[config.mk]
export PLATFORM = ihp-sg13g2
export DESIGN_NAME = gs_window_ctrl
export DESIGN_NICKNAME = d
export VERILOG_FILES = /design/src/rtl/gs_pkg.sv /design/src/rtl/gs_tap_addr.sv /design/src/rtl/gs_window_ctrl.sv
export SDC_FILE = /design/constraint.sdc
export NUM_CORES = 1
export LEC_CHECK = 0
export ABC_AREA = 0
export BUFFER_PORTS_ARGS = -buffer_cell sg13g2_buf_2
export CAP_MARGIN = 5
export CORE_MARGIN = 20
export CORE_UTILIZATION = 35
export CTS_CLUSTER_DIAMETER = 100
export DETAILED_ROUTE_END_ITERATION = 8
export PLACE_DENSITY_LB_ADDON = 0.15
export REMOVE_ABC_BUFFERS = 1
export SETUP_SLACK_MARGIN = 0.1
export SLEW_MARGIN = 20
export SYNTH_ARGS = -nofsm -noshare
export SYNTH_HDL_FRONTEND = slang
export SYNTH_SLANG_ARGS = --single-unit
[constraint.sdc]
create_clock -name clk_i -period 1 [get_ports clk_i]
set_input_delay 0.1 -clock clk_i [delete_from_list [all_inputs] [get_ports clk_i]]
set_output_delay 0.1 -clock clk_i [all_outputs]
set_load 0.05 [all_outputs]
[src/rtl/gs_pkg.sv]
// ---------------------------------------------------------------------------
// gs_pkg
// Shared definitions for the 3x3 window sequencer that feeds the grayscale
// register bank.
//   TAP_NUM / TAP_W : number of window taps and width of a tap index
//   PIX_W           : RGB pixel width {R,G,B}
//   gs_state_e      : sequencer states
//   TAP_DX / TAP_DY : column / row offset of each tap relative to the centre,
//                     taps ordered row-major from the top-left neighbour
// ---------------------------------------------------------------------------
package gs_pkg;

    localparam int TAP_NUM = 9;
    localparam int TAP_W   = 4;
    localparam int PIX_W   = 24;

    typedef enum logic [2:0] {
        IDLE,
        FETCH,
        DRAIN,
        VALID,
        DONE
    } gs_state_e;

    localparam int TAP_DX [TAP_NUM] = '{-1,  0,  1, -1, 0, 1, -1, 0, 1};
    localparam int TAP_DY [TAP_NUM] = '{-1, -1, -1,  0, 0, 0,  1, 1, 1};

endpackage

[src/rtl/gs_tap_addr.sv]
// ---------------------------------------------------------------------------
// gs_tap_addr
// Combinational address generator for one window tap. The neighbour
// coordinate is clamped into the image before the row-major multiply, so the
// address can never wrap or point outside the image memory.
// Ports:
//   cx_i, cy_i  : centre pixel coordinate
//   tap_i       : tap index 0..8
//   addr_o      : clamped image memory address, y*IMG_W + x
//   oob_o       : the unclamped neighbour lies outside the image
// ---------------------------------------------------------------------------
module gs_tap_addr
    import gs_pkg::*;
#(
    parameter int IMG_W = 8,
    parameter int IMG_H = 8,
    parameter int AW    = 6
) (
    input  logic [AW-1:0]    cx_i,
    input  logic [AW-1:0]    cy_i,
    input  logic [TAP_W-1:0] tap_i,
    output logic [AW-1:0]    addr_o,
    output logic             oob_o
);

    int dx;
    int dy;
    int rawX;
    int rawY;
    int clampX;
    int clampY;

    // Offset the centre by the tap's table entry, flag border taps, then
    // clamp each axis to the edge pixel before forming the address.
    always_comb begin
        dx = 0;
        dy = 0;
        if (int'(tap_i) < TAP_NUM) begin
            dx = TAP_DX[tap_i];
            dy = TAP_DY[tap_i];
        end
        rawX = int'(cx_i) + dx;
        rawY = int'(cy_i) + dy;

        oob_o = (rawX < 0) || (rawX > IMG_W - 1) ||
                (rawY < 0) || (rawY > IMG_H - 1);

        if (rawX < 0)              clampX = 0;
        else if (rawX > IMG_W - 1) clampX = IMG_W - 1;
        else                       clampX = rawX;

        if (rawY < 0)              clampY = 0;
        else if (rawY > IMG_H - 1) clampY = IMG_H - 1;
        else                       clampY = rawY;

        addr_o = AW'(clampY * IMG_W + clampX);
    end

endmodule

[src/rtl/gs_window_ctrl.sv]
// ---------------------------------------------------------------------------
// gs_window_ctrl
// Raster-scans an IMG_W x IMG_H RGB image and, for every centre pixel,
// fetches its 3x3 neighbourhood into the 9-entry grayscale bank, then offers
// the complete window to the downstream 3x3 filter.
// Ports:
//   clk_i, rst_i        : clock, synchronous active-high reset
//   start_i             : begin a full-frame scan (only looked at in IDLE)
//   busy_o, done_o      : scan in progress / one-cycle end-of-frame pulse
//   ird_o, iaddr_o      : image memory read strobe and address
//   idata_i             : image read data, valid the cycle after ird_o
//   gs_en_o, gs_addr_o,
//   gs_d_o              : grayscale bank write port
//   win_valid_o,
//   win_ready_i         : window handshake with the filter stage
//   cx_o, cy_o          : centre of the window currently in the bank
// Build option:
//   GS_BORDER_ZERO_EN   : taps outside the image are zero padded and no read
//                         is issued for them; otherwise the edge pixel is
//                         replicated.
// ---------------------------------------------------------------------------
module gs_window_ctrl
    import gs_pkg::*;
#(
    parameter int IMG_W = 8,
    parameter int IMG_H = 8,
    parameter int AW    = 6
) (
    input  logic             clk_i,
    input  logic             rst_i,
    input  logic             start_i,
    output logic             busy_o,
    output logic             done_o,
    output logic             ird_o,
    output logic [AW-1:0]    iaddr_o,
    input  logic [PIX_W-1:0] idata_i,
    output logic             gs_en_o,
    output logic [3:0]       gs_addr_o,
    output logic [PIX_W-1:0] gs_d_o,
    output logic             win_valid_o,
    input  logic             win_ready_i,
    output logic [AW-1:0]    cx_o,
    output logic [AW-1:0]    cy_o
);

`ifdef GS_BORDER_ZERO_EN
    localparam bit BorderZero = 1'b1;
`else
    localparam bit BorderZero = 1'b0;
`endif

    gs_state_e        state_q, state_d;
    logic [TAP_W-1:0] tap_q, tap_d;
    logic [AW-1:0]    cx_q, cx_d;
    logic [AW-1:0]    cy_q, cy_d;
    logic             wbValid_q, wbValid_d;
    logic [TAP_W-1:0] wbTap_q, wbTap_d;
    logic             wbOob_q, wbOob_d;
    logic [AW-1:0]    iaddr_q;

    logic [AW-1:0]    tapAddr;
    logic             tapOob;

    gs_tap_addr #(
        .IMG_W (IMG_W),
        .IMG_H (IMG_H),
        .AW    (AW)
    ) u_tap_addr (
        .cx_i   (cx_q),
        .cy_i   (cy_q),
        .tap_i  (tap_q),
        .addr_o (tapAddr),
        .oob_o  (tapOob)
    );

    // State, counters and the one-deep writeback pipeline. iaddr_q remembers
    // the last issued address so the port holds steady when no read goes out.
    always_ff @(posedge clk_i) begin
        if (rst_i) begin
            state_q   <= IDLE;
            tap_q     <= '0;
            cx_q      <= '0;
            cy_q      <= '0;
            wbValid_q <= 1'b0;
            wbTap_q   <= '0;
            wbOob_q   <= 1'b0;
            iaddr_q   <= '0;
        end else begin
            state_q   <= state_d;
            tap_q     <= tap_d;
            cx_q      <= cx_d;
            cy_q      <= cy_d;
            wbValid_q <= wbValid_d;
            wbTap_q   <= wbTap_d;
            wbOob_q   <= wbOob_d;
            iaddr_q   <= iaddr_o;
        end
    end

    // Next-state and read-side decode. Each FETCH cycle issues one tap read
    // and queues its writeback for the following cycle, so tap 8 lands in
    // DRAIN. The centre only moves on the accepting edge in VALID; the final
    // centre resets the scan position on its way to DONE.
    always_comb begin
        state_d   = state_q;
        tap_d     = tap_q;
        cx_d      = cx_q;
        cy_d      = cy_q;
        wbValid_d = 1'b0;
        wbTap_d   = tap_q;
        wbOob_d   = tapOob;
        ird_o     = 1'b0;

        unique case (state_q)
            IDLE: begin
                if (start_i) begin
                    state_d = FETCH;
                    tap_d   = '0;
                    cx_d    = '0;
                    cy_d    = '0;
                end
            end
            FETCH: begin
                ird_o     = !(BorderZero && tapOob);
                wbValid_d = 1'b1;
                if (tap_q == TAP_W'(TAP_NUM - 1)) begin
                    state_d = DRAIN;
                    tap_d   = '0;
                end else begin
                    tap_d = tap_q + TAP_W'(1);
                end
            end
            DRAIN: begin
                state_d = VALID;
            end
            VALID: begin
                if (win_ready_i) begin
                    tap_d = '0;
                    if (cx_q == AW'(IMG_W - 1)) begin
                        cx_d = '0;
                        if (cy_q == AW'(IMG_H - 1)) begin
                            cy_d    = '0;
                            state_d = DONE;
                        end else begin
                            cy_d    = cy_q + AW'(1);
                            state_d = FETCH;
                        end
                    end else begin
                        cx_d    = cx_q + AW'(1);
                        state_d = FETCH;
                    end
                end
            end
            DONE: begin
                state_d = IDLE;
            end
            default: begin
                state_d = IDLE;
            end
        endcase

        iaddr_o = ird_o ? tapAddr : iaddr_q;
    end

    // Bank write port follows the pipeline; padded taps write zero.
    assign gs_en_o   = wbValid_q;
    assign gs_addr_o = wbValid_q ? wbTap_q : '0;
    assign gs_d_o    = (wbValid_q && !(BorderZero && wbOob_q)) ? idata_i : '0;

    // Status and window handshake decode straight from the state register.
    assign busy_o      = (state_q != IDLE);
    assign done_o      = (state_q == DONE);
    assign win_valid_o = (state_q == VALID);
    assign cx_o        = cx_q;
    assign cy_o        = cy_q;

endmodule
==> flow_summary.json, run 1 <==
{
  "status": "finished, violations left",
  "violations": "setup timing",
  "stdcell_count": 526,
  "slowest_stage": "dfrbpq_2",
  "critical_path.startpoint_type": "flop",
  "ys_ff_latch": 30,
  "path_buf_inv": 2,
  "path_cells": "buf_8 > xor2_1 > a21oi_2 > nor4_2 > nor4_1 > a221oi_1 > buf_4",
  "crit_fanout": 6,
  "combPwrFrac": 0.350,
  "synth_most_common_cell": "and2_1",
  "period_share": 1.422,
  "cts_max_path_buffers": 2,
  "place_congestion": 0.6311,
  "peakVddDrop_mv": 8.561,
  "grt_first_pass_wirelength_mm": 16.73,
  "dr_wl_metal3_mm": 5.028,
  "max_stage_delay_ns": 0.24,
  "drive_gt1_frac": 0.3840,
  "grt_max_degree": 9,
  "ioPinCount": 79,
  "synthMuxAreaShare": 0,
  "synth_top_area_cell": "dfrbpq_1",
  "root_buffer": "buf_4",
  "relSlewSlack": 0.9009,
  "intPower_uw": 2693,
  "start_util": 0.3603,
  "clk_pin_slew_ns": 0.04,
  "syn2layout_area_growth_pct": 82.65,
  "final-setup-viol-count": 34,
  "rows": 27,
  "setup_slack_ns": -0.4219,
  "top_layer_used": "Metal4",
  "tns_ns": -5.795,
  "ys_seq_area_frac": 0.3819,
  "grt_util_all_layers": 0.06940,
  "p_leak_uw": 0.2956,
  "fp.coreArea_um2": 10680,
  "grt_overflow": 0,
  "cts_buffers": 9,
  "tightest_slew_ns": 0.2484,
  "routedWlPerCell_um": 21.20,
  "place_area_um2": 5479,
  "cts_tree": "done",
  "metal2Wirelength_mm": 5.804,
  "drv_slew": 0,
  "nNetsFinal": 554,
  "min_period_ns": 1.422,
  "p_per_area_nw_per_um2": 517.4,
  "crit_family": "buffers and inverters",
  "clkPwrFrac": 0.173,
  "post_synth.cell_area_avg_um2": 13.70,
  "antenna_found_initial": 0,
  "power.switching_uw": 943.4,
  "n_antenna_cell": 0,
  "seqPwrFrac": 0.477,
  "max_freq_mhz": 703.3,
  "die_y_um": 144.9,
  "dieArea_um2": 20980,
  "synth_top_area_frac": 0.3819,
  "design_area_um2": 7029,
  "n_tap_cell": 0,
  "clk_latency_ns": 0.22,
  "synth_cell_types": 36,
  "drv_fanout": 0,
  "syn_inst": 281,
  "dp_cells": 480,
  "crit_required_ns": 0.90,
  "ant_nets": 0,
  "port_buffers": 78,
  "drc_errors": 0,
  "hold_buffers": 0,
  "drt_iter0_markers": 130,
  "viasPerCell": 5.103,
  "crit_arrival_ns": 1.32,
  "drt-total-wl_mm": 11.15,
  "htree_levels": 3,
  "ys.flop_type": "dfrbpq_1",
  "die_x_um": 144.9,
  "swShare": 0.2594,
  "ys_top_cells_by_area": "dfrbpq_1, and2_1, nor2_1",
  "cap_violations": 0,
  "synth_common_cells": "and2_1, dfrbpq_1, nor2_1, o21ai_1, nand2_1",
  "netlist_area_um2": 3848,
  "synth_warnings": 1,
  "first_global_vias": 2726,
  "setup.worst_path.class": "flop to primary output",
  "synth_compound_gate_area_share": 0.1376,
  "hold_path.class": "input pin to flop",
  "critPathCaptureType": "primary output",
  "finalHoldViolCount": 0,
  "synth-xor-area-share": 0.04904,
  "clock_sinks": 30,
  "dp_hpwl_mm": 8.088,
  "synth_comb_area_leader": "simple AND/OR/NAND/NOR gates",
  "synth-simple-area-share": 0.3640,
  "routed-wl-metal4_um": 320,
  "vias": 2684,
  "grt_setup_unrepaired": "true",
  "drt-pass1-iter-count": 4,
  "skew_ns": 0.001891
}
## cell usage in the layout (no fill, tap or decap), drive strengths merged, types with 3 or more instances in the layout
cell and count:
nand3b 4, nor4 8, a221oi 6, inv 17, nand2 20, a21oi 17
buf 232, and2 40, xor2 6, or2 3, tiehi 30, nand3 7
nand2b 5, xnor2 7, a21o 4, dfrbpq 30, o21ai 19, nor2 30
nand4 3, nor3 12, a22oi 6, nor2b 13
## sequential cells by signal, summed over array words and instances, names as in the netlist
register,cells
cx_o,6
gs_en_o,1
iaddr_q,6
state_q,3
cy_o,6
wbTap_q,4
tap_q,4
## repair_timing
action	in CTS	in global routing
pin swaps	29	22
setup endpoints to repair	59	65
setup buffers	17	18
gates resized for setup	98	85
## logic make-up (layout without fill, tap and decap cells)
kind of cell    after synthesis  after routing
buf+inv                      33            249
xor+xnor                     13             13
compound gates               52             52
flops                        30             30
simple gates                152            152
other cells                   1             30
## metal layers
layer,global-route usage,up-vias
Metal5,0,-
Metal4,0,0
Metal3,0.1119,57
Metal2,0.1728,1195
Metal1,-,1432
## cell type report
type / count / area [um2]
sequential: 30 / 1490
fill: 544 / 3651
multi-input combinational: 217 / 2339
clock inverter: 2 / 10.89
inverter: 15 / 83.46
tie: 30 / 217.7
clock buffer: 9 / 130.6
timing repair buffer: 223 / 2758
## per-stage QoR
stage	utilization	setup slack [ns]	hold slack, ns	power (uW)
floorplan	-	-0.7020	0.1527	2240
finish	0.6582	-0.4219	0.06086	3637
global route	0.6582	-0.5079	0.04470	3797
detailed placement	0.5131	-0.2889	0.2855	2584
CTS	0.5912	-0.4116	0.04861	3458
global placement	0.5131	-0.2943	0.2704	2577
## worst register-to-register path, stage by stage, from the launching register on
cell      delay, ns
dfrbpq_2       0.24
buf_8          0.10
xor2_1         0.12
a21oi_2        0.09
nor4_2         0.13
buf_1          0.11
a21oi_2        0.03
nor3_2         0.12
buf_1          0.09
buf_1          0.07
buf_1          0.06
buf_1          0.07
nor4_2         0.03
## power by group through the flow
stage	registers (uW)	logic, uW	clock network (uW)
2_1_floorplan	1770	471	0
4_1_cts	1730	1070	659
3_5_place_dp	1740	843	0
3_3_place_gp	1740	836	0
6_report	1730	1270	630
5_1_grt	1740	1350	707
## worst paths after layout
| check | from | end | slack, ns | cells past startpoint |
|---|---|---|---|---|
| setup / recovery | tap_q[0] | iaddr_o[0] | -0.42 | 7 |
| hold / removal | rst_i | cy_o[3] | 0.06 | 2 |
| setup reg to reg | tap_q[0] | iaddr_q[1] | -0.38 | 12 |
| hold reg to reg | cy_o[2] | cy_o[2] | 0.40 | 2 |
Power figures use the tool's default switching activity.
==> inputs of run 2 (changes only) <==
CTS_BUF_LIST = sg13g2_buf_4   (was not set)
REMOVE_ABC_BUFFERS = not set   (was 1)
==> flow_summary.json, run 2 (synthesis gave the netlist of run 1 again) <==
{
  "first_global_vias": 2643,
  "crit_required_ns": 0.90,
  "tightest_slew_ns": 0.1908,
  "whs_endpoint": "tap_q[1]",
  "combPwrFrac": 0.354,
  "grt_overflow": 0,
  "hp-start": "rst_i",
  "clock_sinks": 30,
  "grt_util_all_layers": 0.07158,
  "place_congestion": 0.6220,
  "p_total_uw": 3757,
  "dieArea_um2": 20980,
  "place_worst_setup_slack_ns": -0.2288,
  "max_freq_mhz": 682.1,
  "status": "finished, violations left",
  "drt-total-wl_mm": 11.66,
  "rows": 27,
  "min_period_ns": 1.466,
  "nFillCells": 526,
  "cts_max_path_buffers": 2,
  "finalHoldViolCount": 0,
  "p_leak_uw": 0.2940,
  "skew_ns": 0.008286,
  "multi_input_area_um2": 2353,
  "htree_levels": 3,
  "reg2reg_to": "tap_q[3]",
  "start_util": 0.3603,
  "dp_cells": 467,
  "period_share": 1.466,
  "peakVddDrop_mv": 10.85,
  "final-setup-viol-count": 34,
  "n_antenna_cell": 0,
  "grt_first_pass_wirelength_mm": 17.11,
  "cap_violations": 0,
  "intPower_uw": 2754,
  "routedWlPerCell_um": 21.91,
  "syn2layout_area_growth_pct": 86.28,
  "nNetsFinal": 555,
  "critical_path.startpoint_type": "flop",
  "fp.coreArea_um2": 10680,
  "critPathCaptureType": "primary output",
  "port_buffers": 78,
  "clkPwrFrac": 0.183,
  "r2r_cells": 13,
  "n_tap_cell": 0,
  "hold_depth": 2,
  "dp_hpwl_mm": 8.153,
  "die_y_um": 144.9,
  "die_x_um": 144.9,
  "slowest_stage": "dfrbpq_2",
  "antenna_found_initial": 0,
  "drc_errors": 0,
  "hold_buffers": 0,
  "relSlewSlack": 0.9239,
  "grt_max_degree": 9,
  "root_buffer": "buf_4",
  "drt_iter0_markers": 230,
  "swShare": 0.2670,
  "path_cells": "buf_8 > xor2_1 > a21oi_1 > nor4_2 > nor4_2 > a221oi_1 > buf_4",
  "timing.rr.start": "tap_q[1]",
  "crit_path_frequent_cell": "nor4_2",
  "final_cell_mix": "buf_1, buf_2, buf_8, tiehi, nor2_1",
  "stdcell_count": 532,
  "drv_slew": 0,
  "layout_commonest_cell": "buf_1",
  "regArea_um2": 1501,
  "clk_pin_slew_ns": 0.04,
  "seqPwrFrac": 0.463,
  "ant_nets": 0,
  "drt-pass1-iter-count": 4,
  "vias": 2761,
  "setup_slack_ns": -0.4660,
  "hold_path.class": "input pin to flop",
  "clk_latency_ns": 0.23,
  "grt_setup_unrepaired": "true",
  "crit_fanout": 8,
  "power.switching_uw": 1003,
  "r2r_setup_slack_ns": -0.42,
  "crit_arrival_ns": 1.37,
  "p_per_area_nw_per_um2": 524.1,
  "setup.worst_path.class": "flop to primary output",
  "drive_gt1_frac": 0.4342,
  "violations": "setup timing",
  "cts_tree": "done",
  "drv_fanout": 0,
  "cts_buffers": 9,
  "max_stage_delay_ns": 0.25,
  "ioPinCount": 79,
  "viasPerCell": 5.190
}
==> run 2: worst max-delay path: cells and delay by family (launching register included) <==
kind	cells	cell delay [ns]
AOI/OAI and AO/OA	2	0.28
and+or+nand+nor	2	0.22
DFF	1	0.25
xor gates and xnor gates	1	0.10
buffers and inverters	2	0.29
==> run 2: layout make-up <==
type                            count  share of cell area
Clock buffer                        9             0.01822
Clock inverter                      7            0.005315
Inverter                           15             0.01417
Multi-Input combinational cell    217              0.3283
Sequential cell                    30              0.2093
Tie cell                           30             0.03037
Timing Repair Buffer              224              0.3943
==> run 2: per-layer routing <==
metal   up-vias  part of all wire  track usage  routed length (um)
Metal5        -                 0            0                   0
Metal2     1236              0.54       0.1862                6263
Metal4        0             0.036            0                 422
Metal3       81              0.43       0.1094                4970
Metal1     1444                 -            -                   -
==> run 2: through the flow <==
step / hold slack, ns / util / area (um2) / TNS (ns)
after floorplan: 0.2198 / - / 4278 / -2.759
after global routing: 0.04171 / 0.6713 / 7169 / -9.704
after CTS: 0.05202 / 0.6179 / 6599 / -5.163
after global placement: 0.2992 / 0.5199 / 5552 / -2.129
after detailed placement: 0.2949 / 0.5199 / 5552 / -2.658
final: 0.06216 / 0.6713 / 7169 / -7.087
==> run 2: worst max path at each step <==
| stage | from | to | slack [ns] | cells after the start |
|---|---|---|---|---|
| floorplan | tap_q[2] | iaddr_q[0] | -0.55 | 7 |
| global placement | tap_q[3] | iaddr_o[1] | -0.20 | 8 |
| detailed placement | tap_q[3] | iaddr_o[0] | -0.23 | 7 |
| CTS | tap_q[0] | iaddr_o[1] | -0.44 | 8 |
| global route | tap_q[0] | iaddr_o[0] | -0.57 | 7 |
| finish | tap_q[0] | iaddr_o[0] | -0.47 | 7 |
==> run 2: power by group through the flow <==
| stage | registers, uW | clock network, uW | logic [uW] |
|---|---|---|---|
| floorplan | 1760 | 0 | 554 |
| global placement | 1760 | 0 | 840 |
| detailed placement | 1760 | 0 | 843 |
| CTS | 1740 | 711 | 1140 |
| global route | 1740 | 769 | 1410 |
| finish | 1740 | 687 | 1330 |
==> run 2: timing repair <==
item | 4_1_cts | 5_1_grt
setup buffers | 34 | 15
setup endpoints to repair | 60 | 64
endpoints found under the hold margin | 0 | 0
gates resized for setup | 102 | 68
pin swaps | 32 | 21
==> inputs of run 3 (changes only) <==
CORE_UTILIZATION = 48   (was 35)
PLACE_DENSITY = 0.87   (was not set)
PLACE_DENSITY_LB_ADDON = not set   (was 0.15)
==> flow_summary.json, run 3 (synthesis gave the netlist of run 1 again) <==
{
  "final_cell_mix": "buf_1, buf_2, buf_8, tiehi, and2_2",
  "grt_max_degree": 9,
  "setup.worst_path.class": "flop to primary output",
  "place_congestion": 0.5224,
  "crit_fanout": 5,
  "dr_wl_metal3_mm": 6.002,
  "grt_setup_unrepaired": "true",
  "place_area_um2": 5509,
  "viasPerCell": 6.486,
  "antenna_found_initial": 0,
  "crit_required_ns": 0.90,
  "grt_overflow": 0,
  "crit_family": "compound AO/OA/AOI/OAI gates",
  "metal2Wirelength_mm": 7.940,
  "hold_buffers": 0,
  "port_buffers": 78,
  "drt-total-wl_mm": 16.46,
  "fp.coreArea_um2": 7425,
  "p_leak_uw": 0.1229,
  "max_stage_delay_ns": 0.23,
  "first_global_vias": 2757,
  "rows": 22,
  "p_per_area_nw_per_um2": 542.6,
  "crit_arrival_ns": 1.47,
  "cts_max_path_buffers": 2,
  "routed-wl-metal4_mm": 2.493,
  "design_area_um2": 6982,
  "ant_nets": 0,
  "cap_violations": 0,
  "crit_path_frequent_cell": "a221oi_1",
  "critical_path.startpoint_type": "flop",
  "multi_input_area_um2": 2380,
  "path_cells": "buf_1 > nor2b_2 > a221oi_1 > xnor2_1 > nor4_2 > a221oi_1 > buf_4",
  "drt_iter0_markers": 473,
  "stdcell_count": 523,
  "vias": 3392,
  "relSlewSlack": 0.9098,
  "grt_first_pass_wirelength_mm": 19.09,
  "hold_path.class": "input pin to flop",
  "tightest_slew_ns": 0.2263,
  "fin_hold_ws_ns": 0.03375,
  "setup_slack_ns": -0.5704,
  "regArea_um2": 1502,
  "clock_sinks": 30,
  "slowest_stage": "dfrbpq_2",
  "htree_levels": 3,
  "drt-pass1-iter-count": 4,
  "nFillCells": 163,
  "n_tap_cell": 0,
  "ioPinCount": 79,
  "nNetsFinal": 546,
  "critPathCaptureType": "primary output",
  "cts_tree": "done",
  "root_buffer": "buf_4",
  "finalHoldViolCount": 0,
  "n_antenna_cell": 0,
  "final-setup-viol-count": 35,
  "die_x_um": 129.5,
  "p_total_uw": 3788,
  "drv_slew": 0,
  "violations": "setup timing",
  "clk_latency_ns": 0.23,
  "cts_buffers": 9,
  "drc_errors": 0,
  "start_util": 0.5183,
  "die_y_um": 129.5,
  "grt_util_all_layers": 0.1052,
  "path_buf_inv": 2,
  "layout_commonest_cell": "buf_1",
  "max_freq_mhz": 636.8,
  "peakVddDrop_mv": 6.317,
  "dieArea_um2": 16780,
  "period_share": 1.570,
  "syn2layout_area_growth_pct": 81.42,
  "drv_fanout": 0,
  "dp_cells": 469,
  "status": "finished, violations left",
  "drive_gt1_frac": 0.4474,
  "min_period_ns": 1.570,
  "routedWlPerCell_um": 31.47,
  "clk_pin_slew_ns": 0.04,
  "dp_hpwl_mm": 8.330,
  "skew_ns": 0.01063,
  "tns_ns": -10.05
}
## run 3: worst reg2reg max path, stage delays in order (launching register included)
cell and delay, ns:
dfrbpq_2 0.23, buf_1 0.09, nor2b_2 0.09, buf_1 0.07, buf_2 0.08, a221oi_1 0.16, xnor2_1 0.15, and4_1 0.21
buf_1 0.08, buf_1 0.08, buf_1 0.09, nor2_2 0.03
## run 3: through the flow
step                      setup WS [ns]  utilization
after CTS                       -0.4432       0.8553
final                           -0.5704       0.9404
after global placement          -0.1970       0.7419
after global routing            -0.6236       0.9404
after floorplan                 -0.5549            -
after detailed placement        -0.2238       0.7419
## run 3: repair_timing
action / in CTS / in global routing
gates resized for setup: 88 / 79
pin swaps: 28 / 26
endpoints found under the setup margin: 57 / 66
setup buffers: 20 / 18
## run 3: final timing paths
check	endpoint	slack (ns)	startpoint	cells past startpoint
hold reg to reg	cx_o[2]	0.36	cx_o[2]	2
hold / removal	cy_o[3]	0.03	rst_i	2
setup reg to reg	iaddr_q[3]	-0.47	tap_q[2]	11
setup / recovery	iaddr_o[0]	-0.57	tap_q[2]	7
## run 3: per-layer routing
layer   up-vias  part of all wire  track usage
Metal2     1584              0.48       0.2857
Metal1     1422                 -            -
Metal3      376              0.36       0.1434
Metal4       10              0.15      0.01153
Metal5        -            0.0014            0
## run 3: cell type report
cell class | count | share of cell area
Clock buffer | 9 | 0.01871
Clock inverter | 7 | 0.005457
Inverter | 15 | 0.01299
Multi-Input combinational cell | 217 | 0.3410
Sequential cell | 30 | 0.2152
Tie cell | 30 | 0.03119
Timing Repair Buffer | 215 | 0.3755
## run 3: where the power goes
| part | switching [uW] | internal (uW) | total, uW |
|---|---|---|---|
| sequential | 36.5 | 1700 | 1740 |
| clock | 382 | 351 | 733 |
| combinational | 708 | 607 | 1310 |
| total | 1130 | 2660 | 3790 |
